## src/rtl/mem_wb_stage.sv

```systemverilog
// MEM/WB pipeline register with write-back data select, register-file write port,
// forwarding bus and a retired-instruction counter.
module mem_wb_stage #(
    parameter logic [31:0] RESET_PC = 32'h0000_3000,
    parameter int unsigned CNT_W    = 32
) (
    input  logic             clk,
    input  logic             reset,
    input  logic             stall,
    input  logic             flush,
    input  logic             valid_M,
    input  logic [31:0]      PC_M,
    input  logic [31:0]      ALUResult_M,
    input  logic [31:0]      memRD_M,
    input  logic             regWrite_M,
    input  logic [4:0]       A3_M,
    input  logic [1:0]       WDSel_M,
    output logic             regWE,
    output logic [4:0]       regA3,
    output logic [31:0]      regWD,
    output logic [31:0]      WBBack,
    output logic [31:0]      PC_W,
    output logic             valid_W,
    output logic [CNT_W-1:0] retire_cnt
);

    logic             valid_r;
    logic [31:0]      pc_r;
    logic [31:0]      alu_result_r;
    logic [31:0]      mem_rd_r;
    logic             reg_write_r;
    logic [4:0]       a3_r;
    logic [1:0]       wd_sel_r;
    logic [CNT_W-1:0] retire_cnt_r;
    logic             retire;

    always_ff @(posedge clk or negedge reset) begin
        if (!reset) begin
            valid_r      <= 1'b0;
            pc_r         <= RESET_PC;
            alu_result_r <= 32'h0;
            mem_rd_r     <= 32'h0;
            reg_write_r  <= 1'b0;
            a3_r         <= 5'd0;
            wd_sel_r     <= 2'b00;
        end else if (flush) begin
            valid_r      <= 1'b0;
            pc_r         <= RESET_PC;
            alu_result_r <= 32'h0;
            mem_rd_r     <= 32'h0;
            reg_write_r  <= 1'b0;
            a3_r         <= 5'd0;
            wd_sel_r     <= 2'b00;
        end else if (!stall) begin
            valid_r      <= valid_M;
            pc_r         <= PC_M;
            alu_result_r <= ALUResult_M;
            mem_rd_r     <= memRD_M;
            // Bubbles must never write the register file.
            reg_write_r  <= regWrite_M & valid_M;
            a3_r         <= A3_M;
            wd_sel_r     <= WDSel_M;
        end
    end

    // A flush still lets the current valid instruction leave WB, even if stall is also high.
    assign retire = valid_r & (flush | ~stall);

    always_ff @(posedge clk or negedge reset) begin
        if (!reset) begin
            retire_cnt_r <= '0;
        end else if (retire) begin
            retire_cnt_r <= retire_cnt_r + 1'b1;
        end
    end

    always_comb begin
        regWD = 32'h0;
        case (wd_sel_r)
            2'b00:   regWD = alu_result_r;
            2'b01:   regWD = mem_rd_r;
            2'b10:   regWD = pc_r + 32'd8;
            default: regWD = 32'h0;
        endcase
    end

    assign regWE      = reg_write_r & valid_r & (a3_r != 5'd0);
    assign regA3      = a3_r;
    assign WBBack     = regWD;
    assign PC_W       = pc_r;
    assign valid_W    = valid_r;
    assign retire_cnt = retire_cnt_r;

endmodule

```

## config.mk

```make
export PLATFORM = ihp-sg13g2
export DESIGN_NAME = mem_wb_stage
export DESIGN_NICKNAME = d
export VERILOG_FILES = /design/src/rtl/mem_wb_stage.sv
export SDC_FILE = /design/constraint.sdc
export NUM_CORES = 1
export LEC_CHECK = 0
export ABC_AREA = 1
export BUFFER_PORTS_ARGS = -buffer_cell sg13g2_buf_2
export CAP_MARGIN = 20
export CORE_AREA = 20 20 176 179
export DETAILED_ROUTE_END_ITERATION = 7
export DIE_AREA = 0 0 196 199
export PLACE_DENSITY = 0.77
export SKIP_LAST_GASP = 1
export SYNTH_ARGS = -nofsm -noshare
export SYNTH_HDL_FRONTEND = slang
export SYNTH_SLANG_ARGS = --single-unit
```

## constraint.sdc

```tcl
create_clock -name clk -period 2.8 [get_ports clk]
set_input_delay 0.14 -clock clk [delete_from_list [all_inputs] [get_ports clk]]
set_output_delay 0.14 -clock clk [all_outputs]
set_load 0.01 [all_outputs]
```

## After elaboration in Yosys (flattened, before gate mapping)

Index checks and enable logic that the tools add are counted.

| word-level totals | value |
|---|---|
| input port bits | 109 |
| flip-flop bits (word level) | 137 |
| word-level logic and storage cells | 36 |

| operators by class | value |
|---|---|
| reduce and logical (&&, ||, !) cells | 2 |
| add/sub/neg operators | 2 |
| equality and inequality tests | 3 |
| bitwise logic cells | 6 |
| mux-type cells | 15 |

Operators by type and width:

| cell | count |
|---|---|
| two-way mux 32 bit | 6 |
| case mux 32 bit (3 select lines) | 1 |
| adder 32 x 1 -> 32 bit (second input constant) | 1 |
| adder 32 x 4 -> 32 bit (second input constant) | 1 |
| two-way mux 5 bit | 2 |
| nonzero test 5 bit | 1 |
| bitwise AND 1 bit | 4 |
| two-way mux 1 bit | 4 |
| two-way mux 2 bit | 2 |
| equality test 2 x 1 -> 1 bit (second input constant) | 1 |
| equality test 2 bit (second input constant) | 1 |
| zero test 2 bit | 1 |
| != test 2 x 1 -> 1 bit (second input constant) | 1 |
| NOT 1 bit | 1 |
| OR 1 bit | 1 |

## Longest topological paths before layout

Gate-level depths: netlist of run 1.

| logic depth | value |
|---|---|
| depth in word-level cells | 3 |
| mapped depth | 17 |
| depth with buffers taken out | 17 |

## Least setup slack after synthesis of run 1

Ideal clock, no wire load.

| timing path | value |
|---|---|
| path type | register -> output |
| start point | register pc_r[4], in the netlist PC_W[4] |
| end point | output regWD[31] |
| data arrival time | 2000 ps |
| data required time | 2660 ps |
| cell stages (with the launch flop) | 15 |
| setup slack | 660 ps |
| path through | dfrbpq_1 > nand2_2 > nor3_2 > nand4_1 > nor3_2 > nand4_1 > nor3_2 > nand4_1 > nor3_2 > nand4_1 > nor3_2 > nand3_1 > nand3_1 > nand2_1 > buf_1 |

| on the way | value |
|---|---|
| word-level cells in the longest chain between the ends | 2 |

Ends and longest elaborated chain:

| element | line | RTL |
|---|---|---|
| start, declared | 28 | `logic [31:0] pc_r;` |
| start signal, assigned | 40 | `pc_r <= RESET_PC;` |
| start signal, assigned | 48 | `pc_r <= RESET_PC;` |
| start signal, assigned | 56 | `pc_r <= PC_M;` |
| adder 32 x 4 -> 32 bit | 82 | `2'b10: regWD = pc_r + 32'd8;` |
| case mux 32 bit (3 select lines) | 79 | `case (wd_sel_r)` |
| end, declared | 20 | `output logic [31:0] regWD,` |

Every way passes these cells.

## Final worst setup path of run 1

| timing path | value |
|---|---|
| start point | register pc_r[3], in the netlist PC_W[3] |
| end point | output regWD[31] |

The elaborated chain is that of the path after synthesis.

==> impl_metrics.yaml, run 1 <==
layout:
  fin_nets: 1320
  drive_gt1_frac: 0.2570
  regArea_um2: 6715
  syn_to_final_growth_pct: 47.65
  nFillCells: 1003
  num_antenna_cells: 0
  multi_input_area_um2: 4055
  instances_no_fill: 1218
clock_tree:
  clk_pin_slew_ns: 0.02
  clock_sinks: 137
  h-tree-depth: 5
  clkLatencyLatePin_ns: 0.37
  numCtsBuffers: 49
  cts.path.max_buffers: 3
  cts_tree: "done"
  cts_root_buf: "buf_8"
timing:
  fmax_ghz: 0.3512
  fin_setup_tns_ns: -0.08298
  period_share: 1.017
  finalHoldViolations: 0
  drv_fanout: 1
  setup_violations: 2
  hold_slack_ns: 0.01172
  slew_viol_final: 0
  fin_ws_ns: -0.04769
  fin_crit_ns: 2.848
  fin_worst_skew_ns: 0.004400
  rsz0062_at_grt: "yes"
  worstMarginPinSlew_ns: 0.5626
  relSlewSlack: 0.7756
setup_path:
  timing.critical_path.max_delay_family: "simple AND/OR/NAND/NOR gates"
  cp_slowest_cell: "nand4_1"
  slowest_delay_ns: 0.28
  path_cells: "nand2_2 > nor3_2 > nand4_1 > buf_2 > nor3_2 > nand4_1 > buf_4 > nor3_2 > nand4_1 > buf_2 > nor3_2 > nand4_1 > nor3_2 > nand2_2 > nand2_2 > nand3_1 > nand2_2 > buf_2"
  rr_startpoint: "retire_cnt[9]"
  cp.required_ns: 2.66
  ff2ff_setup_slack_ns: 0.29
  reg2reg_to: "retire_cnt[30]"
  crit_arrival_ns: 2.71
  cp-end-kind: "primary output"
  crit_fanout: 4
  critical_path_buf_inv_count: 4
  cpMostUsedCell: "nor3_2"
  worst-path-stages: 18
  crit_end: "regWD[31]"
  worstSetupPathType: "reg2out"
  crit_path_start: "PC_W[3]"
  startpoint_type: "flop"
  rr_worst_depth: 17
outcome:
  status: "finished, violations left"
  failed_checks: "max-fanout violations, negative setup slack"
detailed_routing:
  metal2_length_mm: 17.67
  viasPerCell: 5.644
  wl_mm: 33.71
  wire_per_inst_um: 27.67
  drc: 0
  ant_nets: 0
  num_vias: 6874
  dr_wl_metal3_mm: 14.29
  metal4_length_mm: 1.746
  drt_iter0_drc: 448
  drtPass1Iterations: 5
synthesis:
  synth_common_cells: "177 x nand2_1, 137 x dfrbpq_1, 127 x inv_1, 115 x o21ai_1, 60 x buf_1"
  synthTopCellsByArea: "dfrbpq_1 56%, nand2_1 11%, o21ai_1 8.7%, inv_1 5.8%, buf_1 3.6%"
  synth_area_um2: 11940
  synth_cells: 784
  synth_top_area_share: 0.5620
  synth.most_common_cell: "nand2_1"
  syn_nets: 893
  synth_top_area_cell: "dfrbpq_1"
  seq_area_frac_synth: 0.5620
  yosys.cell_types.count: 25
  synth_warnings: 1
  synth.avg_cell_area_um2: 15.23
  ys_ff_latch: 137
  synth_ff_type: "dfrbpq_1"
placed_design:
  placedCellCount: 1032
  place_ws_ns: 0.3896
  place_congestion: 0.6001
  io_buffer_count: 243
  dp_hpwl_mm: 23.19
grt:
  grt_max_degree: 17
  grt_pass1_vias: 6806
  antenna_found_initial: 0
  grt.overflow.total: 0
  track_usage: 0.1114
  grt_pass1_wl_mm: 49.30
min_path:
  hold_class: "in2reg"
floorplanning:
  rows: 41
  pin_count: 244
  core_area_um2: 24100
  dieArea_um2: 39000
  die_y_um: 199
  die_w_um: 196
  start_util: 0.4956
  taps: 0
power_and_ir_drop:
  clkPwrFrac: 0.418
  p_per_area_nw_per_um2: 328.7
  vdd_ir_drop_max_v: 0.006741
  p_int_mw: 4.745
  leakage_nw: 572.7
  pwr-share-seq: 0.490
  comb_power_share: 0.092
  p_switching_mw: 1.052
  sw_frac_of_total: 0.1815
job:
  maxCapViolCount: 0
-- through the flow --
stage	utilization	total power, mW	cell area, µm²
after global placement	0.5874	3.274	14160
after global routing	0.7317	5.950	17640
final	0.7317	5.797	17640
after floorplan	-	3.042	11940
after detailed placement	0.5874	3.280	14160
after CTS	0.7236	5.783	17440
-- power groups by stage --
| stage | Clock, mW | Combinational (mW) | Sequential, mW |
|---|---|---|---|
| after floorplan | 0 | 0.182 | 2.86 |
| after global placement | 0 | 0.419 | 2.85 |
| after detailed placement | 0 | 0.423 | 2.86 |
| after CTS | 2.43 | 0.518 | 2.84 |
| after global routing | 2.52 | 0.577 | 2.85 |
| final | 2.42 | 0.531 | 2.84 |
-- worst min-delay path by stage --
stage                   startpoint        endpoint  slack (ns)  depth (start not counted)
floorplan                    reset         PC_W[0]        0.24                          0
global placement    retire_cnt[31]  retire_cnt[31]        0.27                          1
detailed placement  retire_cnt[31]  retire_cnt[31]        0.27                          1
CTS                       PC_M[12]        PC_W[12]        0.01                          3
global route              PC_M[12]        PC_W[12]       0.007                          3
finish                    PC_M[12]        PC_W[12]        0.01                          3
-- routing by layer --
metal	up-vias	track usage	part of all wire
Metal5	-	0	0
Metal4	0	0.003453	0.052
Metal3	273	0.1683	0.42
Metal2	3149	0.2892	0.52
Metal1	3452	-	-
-- flip-flops by register name, indices dropped and copies added (netlist names) --
signal and flops:
regA3 5, alu_result_r 32, wd_sel_r 2, valid_W 1, retire_cnt 32, mem_rd_r 32
reg_write_r 1, PC_W 32
-- layout make-up --
type                    instances  share of cell area
flip-flops and latches        137              0.3808
clock buffers                  49             0.08529
repair buffers                440              0.2616
clock inverters                 9            0.002778
multi-input cells             455              0.2299
inverters                     128             0.03961
-- placed cells by master, fill, tap and decap left out, drive strengths merged --
master,n
buf,384
nand2,179
inv,137
dfrbpq,137
o21ai,115
dlygate4sd3,105
nand3,38
a22oi,28
nor2,23
xnor2,17
nor3,13
xor2,9
nor2b,8
nand4,7
a21oi,7
and2,3
nand2b,3
nor4,3
nand3b,1
and3,1
-- cell families (layout without fill, tap and decap cells) --
group	Yosys count	in the layout	synth area share
xor gates and xnor gates	26	26	0.03160
DFF	137	137	0.5620
buffers and inverters	192	626	0.09981
AOI/OAI and AO/OA	150	150	0.1181
and+or+nand+nor	279	279	0.1885
-- worst min-delay path, stage by stage --
cell	delay, ns
buf_2	0.05
nand2b_1	0.08
o21ai_1	0.06
-- repair_timing --
item | 4_1_cts | 5_1_grt
hold endpoints to repair | 104 | 0
gates resized for setup | 0 | 7
setup endpoints to repair | 2 | 17
setup buffers | 1 | 22
hold buffers | 105 | 0
pin swaps | 1 | 14
Note: power is estimated with default switching activity, not from simulation.
==> run 2: changes to the inputs <==
--- a/config.mk
+++ b/config.mk
@@ -8,9 +8,10 @@
 export ABC_AREA = 1
 export BUFFER_PORTS_ARGS = -buffer_cell sg13g2_buf_2
 export CAP_MARGIN = 20
-export CORE_AREA = 20 20 176 179
+export CORE_AREA = 20 20 240 134
 export DETAILED_ROUTE_END_ITERATION = 7
-export DIE_AREA = 0 0 196 199
+export DIE_AREA = 0 0 260 154
+export GPL_ROUTABILITY_DRIVEN = 0
 export PLACE_DENSITY = 0.77
 export SKIP_LAST_GASP = 1
 export SYNTH_ARGS = -nofsm -noshare
==> run 2 against run 1 <==
The run still ends with max-fanout violations, negative setup slack unresolved. Hold slack improved by 0.024 ns. Final cell count unchanged. Final area about the same. Clock skew increased by 0.0043 ns. Count of clock-buffer cells in the layout unchanged. First-iteration DRC count increased by 37%.
==> impl_metrics.yaml, run 2 (synthesis gave the netlist of run 1 again) <==
layout:
  fin_nets: 1320
  final_area_um2: 17650
  drive_gt1_frac: 0.2603
  nFillCells: 1011
  fin_util: 0.7325
  syn_to_final_growth_pct: 47.79
  regArea_um2: 6715
  multi_input_area_um2: 4055
  final_cell_mix: "248 x buf_2, 174 x nand2_1, 135 x dfrbpq_1, 135 x inv_1, 115 x o21ai_1"
  instances_no_fill: 1218
  num_antenna_cells: 0
  final_common_cell: "buf_2"
grt:
  track_usage: 0.1103
  grt_pass1_wl_mm: 50.68
  grt_max_degree: 17
  grt.overflow.total: 0
  grt_pass1_vias: 6920
  antenna_found_initial: 0
floorplanning:
  die_y_um: 154
  core_area_um2: 24100
  taps: 0
  pin_count: 244
  dieArea_um2: 40040
  die_w_um: 260
  start_util: 0.4956
  rows: 29
power_and_ir_drop:
  vdd_ir_drop_max_v: 0.007087
  sw_frac_of_total: 0.1836
  pwr-share-seq: 0.489
  p_switching_mw: 1.067
  comb_power_share: 0.092
  leakage_nw: 570.5
  p_per_area_nw_per_um2: 329.3
  p_int_mw: 4.745
  clkPwrFrac: 0.419
setup_path:
  ff2ff_setup_slack_ns: 0.39
  reg2reg_to: "retire_cnt[30]"
  cp.required_ns: 2.66
  cp-end-kind: "primary output"
  worstSetupPathType: "reg2out"
  rr_worst_depth: 17
  crit_arrival_ns: 2.67
  rr_startpoint: "retire_cnt[9]"
  startpoint_type: "flop"
  crit_fanout: 4
timing:
  fin_worst_skew_ns: 0.008733
  drv_fanout: 1
  fmax_ghz: 0.3562
  slew_viol_final: 0
  fin_setup_tns_ns: -0.01322
  worstMarginPinSlew_ns: 0.2991
  fin_crit_ns: 2.807
  setup_violations: 2
  relSlewSlack: 0.8807
  fin_ws_ns: -0.007359
  period_share: 1.003
  finalHoldViolations: 0
  rsz0062_at_grt: "yes"
clock_tree:
  clkLatencyLatePin_ns: 0.36
  clock_sinks: 137
  cts.path.max_buffers: 3
  cts_root_buf: "buf_8"
  numCtsBuffers: 49
  cts_tree: "done"
  clk_pin_slew_ns: 0.03
  h-tree-depth: 5
detailed_routing:
  num_vias: 7245
  wl_mm: 34.90
  dr_wl_metal3_mm: 11.54
  metal4_length_mm: 2.784
  drc: 0
  drt_iter0_drc: 612
  drtPass1Iterations: 4
  viasPerCell: 5.948
  wire_per_inst_um: 28.65
  metal2_length_mm: 20.57
  ant_nets: 0
placed_design:
  io_buffer_count: 243
  dp_hpwl_mm: 23.86
  placed_area_um2: 14160
  place_ws_ns: 0.1311
  placedCellCount: 1032
min_path:
  hold_class: "in2async"
outcome:
  failed_checks: "max-fanout violations, negative setup slack"
  status: "finished, violations left"
job:
  maxCapViolCount: 0
-- run 2: cell count changes in the layout (fill, tap and decap cells not counted) --
cell,change
buf_4,-1
buf_2,+3
buf_8,+1
buf_1,-3
inv_1,-1
inv_2,+1
-- run 2: repair_timing --
action,CTS,global route
hold endpoints to repair,105,0
hold buffers,105,0
resized for setup,0,11
pin swaps,3,14
endpoints found under the setup margin,14,18
setup buffers,4,19
-- run 2: stage by stage --
stage / power [mW] / hold slack [ns]
global route: 5.966 / 0.01581
finish: 5.813 / 0.03600
detailed placement: 3.285 / 0.2768
global placement: 3.272 / 0.2780
CTS: 5.790 / 0.01630
floorplan: 3.042 / 0.2370
-- run 2: final cells by class --
type / instances / area share
flip-flops and latches: 137 / 0.3804
repair buffers: 440 / 0.2622
multi-input cells: 455 / 0.2297
clock buffers: 49 / 0.08521
inverters: 128 / 0.03968
clock inverters: 9 / 0.002775
-- run 2: power by group through the flow --
stage	Combinational [mW]	Clock [mW]	Sequential (mW)
2_1_floorplan	0.182	0	2.86
3_3_place_gp	0.418	0	2.85
3_5_place_dp	0.427	0	2.86
4_1_cts	0.521	2.43	2.84
5_1_grt	0.581	2.54	2.85
6_report	0.537	2.43	2.84
-- run 2: critical path, cell delays in order, from the launching register on --
cell,delay (ns)
dfrbpq_2,0.20
nand2_2,0.07
nor3_2,0.13
nand4_1,0.18
nor3_2,0.14
nand4_1,0.11
buf_2,0.12
buf_8,0.08
nor2_2,0.08
nand3_1,0.18
nor3_2,0.19
nand3_1,0.17
nand3b_1,0.19
nor2_1,0.10
nand2_1,0.08
nand2_1,0.04
nand3_1,0.08
nand2_1,0.07
buf_2,0.10
-- run 2: how the worst max path moves through the flow --
| stage | startpoint | endpoint | slack (ns) | cells after the start |
|---|---|---|---|---|
| after floorplan | PC_W[4] | regWD[31] | 0.66 | 14 |
| after global placement | PC_W[4] | WBBack[31] | 0.26 | 15 |
| after detailed placement | PC_W[4] | WBBack[31] | 0.13 | 15 |
| after CTS | PC_W[4] | regWD[26] | 0.01 | 18 |
| after global routing | PC_W[3] | WBBack[26] | -0.20 | 18 |
| final | PC_W[3] | regWD[26] | -0.007 | 18 |
-- run 2: metal layers --
metal   vias up  share of wire  track usage
Metal3      395           0.33       0.1310
Metal4        4          0.080      0.01222
Metal1     3437              -            -
Metal5        -       0.000086            0
Metal2     3409           0.59       0.3236
==> run 3: changes to the inputs <==
--- a/config.mk
+++ b/config.mk
@@ -8,12 +8,11 @@
 export ABC_AREA = 1
 export BUFFER_PORTS_ARGS = -buffer_cell sg13g2_buf_2
 export CAP_MARGIN = 20
-export CORE_AREA = 20 20 240 134
+export CORE_AREA = 20 20 252 140
 export DETAILED_ROUTE_END_ITERATION = 7
-export DIE_AREA = 0 0 260 154
+export DIE_AREA = 0 0 272 160
 export GPL_ROUTABILITY_DRIVEN = 0
-export PLACE_DENSITY = 0.77
-export SKIP_LAST_GASP = 1
+export PLACE_DENSITY = 0.7
 export SYNTH_ARGS = -nofsm -noshare
 export SYNTH_HDL_FRONTEND = slang
 export SYNTH_SLANG_ARGS = --single-unit
==> run 3 against run 2 <==
The flow still finishes with violations (max-fanout violations, negative setup slack). Sequential power about the same. Combinational power fell by 0.9%. Utilization shrank 8.1 points. Final cell count rose by 0.25%. Final area rose by 0.22%. First-iteration DRC count fell by 46%. Hold slack gained 0.052 ns. Global-route usage shrank 1.1 points. Setup slack improved by 0.0060 ns. Via count fell by 7.6%. Flip-flop and latch count unchanged.
==> impl_metrics.yaml, run 3 (synthesis gave the netlist of run 1 again) <==
outcome:
  status: "finished, violations left"
  failed_checks: "max-fanout violations, negative setup slack"
floorplanning:
  taps: 0
  rows: 31
  core_area_um2: 27170
  die_y_um: 160
  dieArea_um2: 43520
  pin_count: 244
  start_util: 0.4397
  die_w_um: 272
clock_tree:
  h-tree-depth: 5
  cts_tree: "done"
  clock_sinks: 137
  numCtsBuffers: 49
  cts.path.max_buffers: 3
  clk_pin_slew_ns: 0.03
  clkLatencyLatePin_ns: 0.36
  cts_root_buf: "buf_8"
layout:
  num_antenna_cells: 0
  fin_util: 0.6512
  multi_input_area_um2: 4073
  nFillCells: 1330
  regArea_um2: 6715
  final_common_cell: "buf_2"
  drive_gt1_frac: 0.2629
  fin_nets: 1323
  syn_to_final_growth_pct: 48.11
  final_cell_mix: "247 x buf_2, 170 x nand2_1, 135 x dfrbpq_1, 135 x inv_1, 115 x o21ai_1"
setup_path:
  ff2ff_setup_slack_ns: 0.28
  cp.required_ns: 2.66
  startpoint_type: "flop"
  rr_worst_depth: 17
  crit_path_start: "PC_W[3]"
  worstSetupPathType: "reg2out"
  reg2reg_to: "retire_cnt[30]"
  crit_fanout: 4
  crit_arrival_ns: 2.66
  rr_startpoint: "retire_cnt[9]"
  cp-end-kind: "primary output"
  crit_end: "WBBack[24]"
job:
  maxCapViolCount: 0
grt:
  antenna_found_initial: 0
  track_usage: 0.09959
  grt_pass1_vias: 7010
  grt_pass1_wl_mm: 49.81
  grt.overflow.total: 0
  grt_max_degree: 17
timing:
  fmax_ghz: 0.3570
  finalHoldViolations: 0
  setup_violations: 1
  rsz0062_at_grt: "yes"
  worstMarginPinSlew_ns: 0.4115
  hold_slack_ns: 0.08750
  fin_crit_ns: 2.801
  fin_worst_skew_ns: 0.006343
  slew_viol_final: 0
  relSlewSlack: 0.8359
  fin_setup_tns_ns: -0.001382
  fin_ws_ns: -0.001382
  period_share: 1.000
  drv_fanout: 1
placed_design:
  dp_hpwl_mm: 24.86
  io_buffer_count: 243
detailed_routing:
  ant_nets: 0
  wl_mm: 33.76
  num_vias: 6694
  viasPerCell: 5.482
  drc: 0
  drt_iter0_drc: 329
  drtPass1Iterations: 4
  wire_per_inst_um: 27.65
power_and_ir_drop:
  p_per_area_nw_per_um2: 327.4
  vdd_ir_drop_max_v: 0.01112
  leakage_nw: 745.1
min_path:
  hold_class: "in2reg"
## run 3: changes by cell type in the layout (fill, tap and decap cells not counted), sizes merged
cell / delta
buf: +3
## run 3: what timing repair did
action	4_1_cts	5_1_grt
hold buffers	105	0
endpoints found under the hold margin	105	0
pin swaps	5	13
setup buffers	7	18
resized for setup	1	17
setup endpoints to repair	16	18
## run 3: layout make-up
class / count / share of cell area
sequential: 137 / 0.3796
timing repair buffer: 443 / 0.2628
multi-input combinational: 455 / 0.2303
clock buffer: 49 / 0.08503
inverter: 128 / 0.03959
clock inverter: 9 / 0.002769
## run 3: metal layers
layer	up-vias	global-route usage	wire, µm
Metal1	3442	-	-
Metal2	3084	0.2407	17650
Metal3	164	0.1631	15040
Metal4	4	0.002377	1063
Metal5	-	0	10
## run 3: where the power goes
| group | switching (mW) | internal (mW) |
|---|---|---|
| logic | 0.271 | 0.261 |
| clock network | 0.721 | 1.70 |
| registers | 0.0524 | 2.79 |
| total | 1.04 | 4.75 |
## run 3: how the worst min path moves through the flow
stage,to,startpoint,cells past startpoint
CTS,PC_W[7],stall,4
global placement,retire_cnt[31],retire_cnt[31],1
floorplan,PC_W[0],reset,0
finish,PC_W[7],stall,4
detailed placement,retire_cnt[31],retire_cnt[31],1
global route,PC_W[7],stall,4
## run 3: through the flow
step | cell area, µm² | instances | power, mW | worst slack (ns)
floorplan | 11940 | 784 | 3.042 | 0.6601
global placement | 14160 | 1033 | 3.282 | 0.2016
detailed placement | 14160 | 1033 | 3.288 | 0.06581
CTS | 17490 | 1203 | 5.793 | 0.0004203
global route | 17690 | 1221 | 5.966 | -0.1944
finish | 17690 | 1221 | 5.792 | -0.001382
## run 3: worst max-delay path, stage by stage, from the launching register on
cell and delay (ns):
dfrbpq_2 0.19, nand2_2 0.08, nor3_2 0.14, nand4_1 0.11
buf_2 0.12, nor3_2 0.12, nand4_1 0.14, buf_1 0.10
buf_2 0.08, nor2_2 0.07, nand3_1 0.15, nor3_2 0.16
nand3_1 0.17, nand3b_1 0.19, buf_2 0.12, and2_1 0.07
o21ai_1 0.14, buf_2 0.14
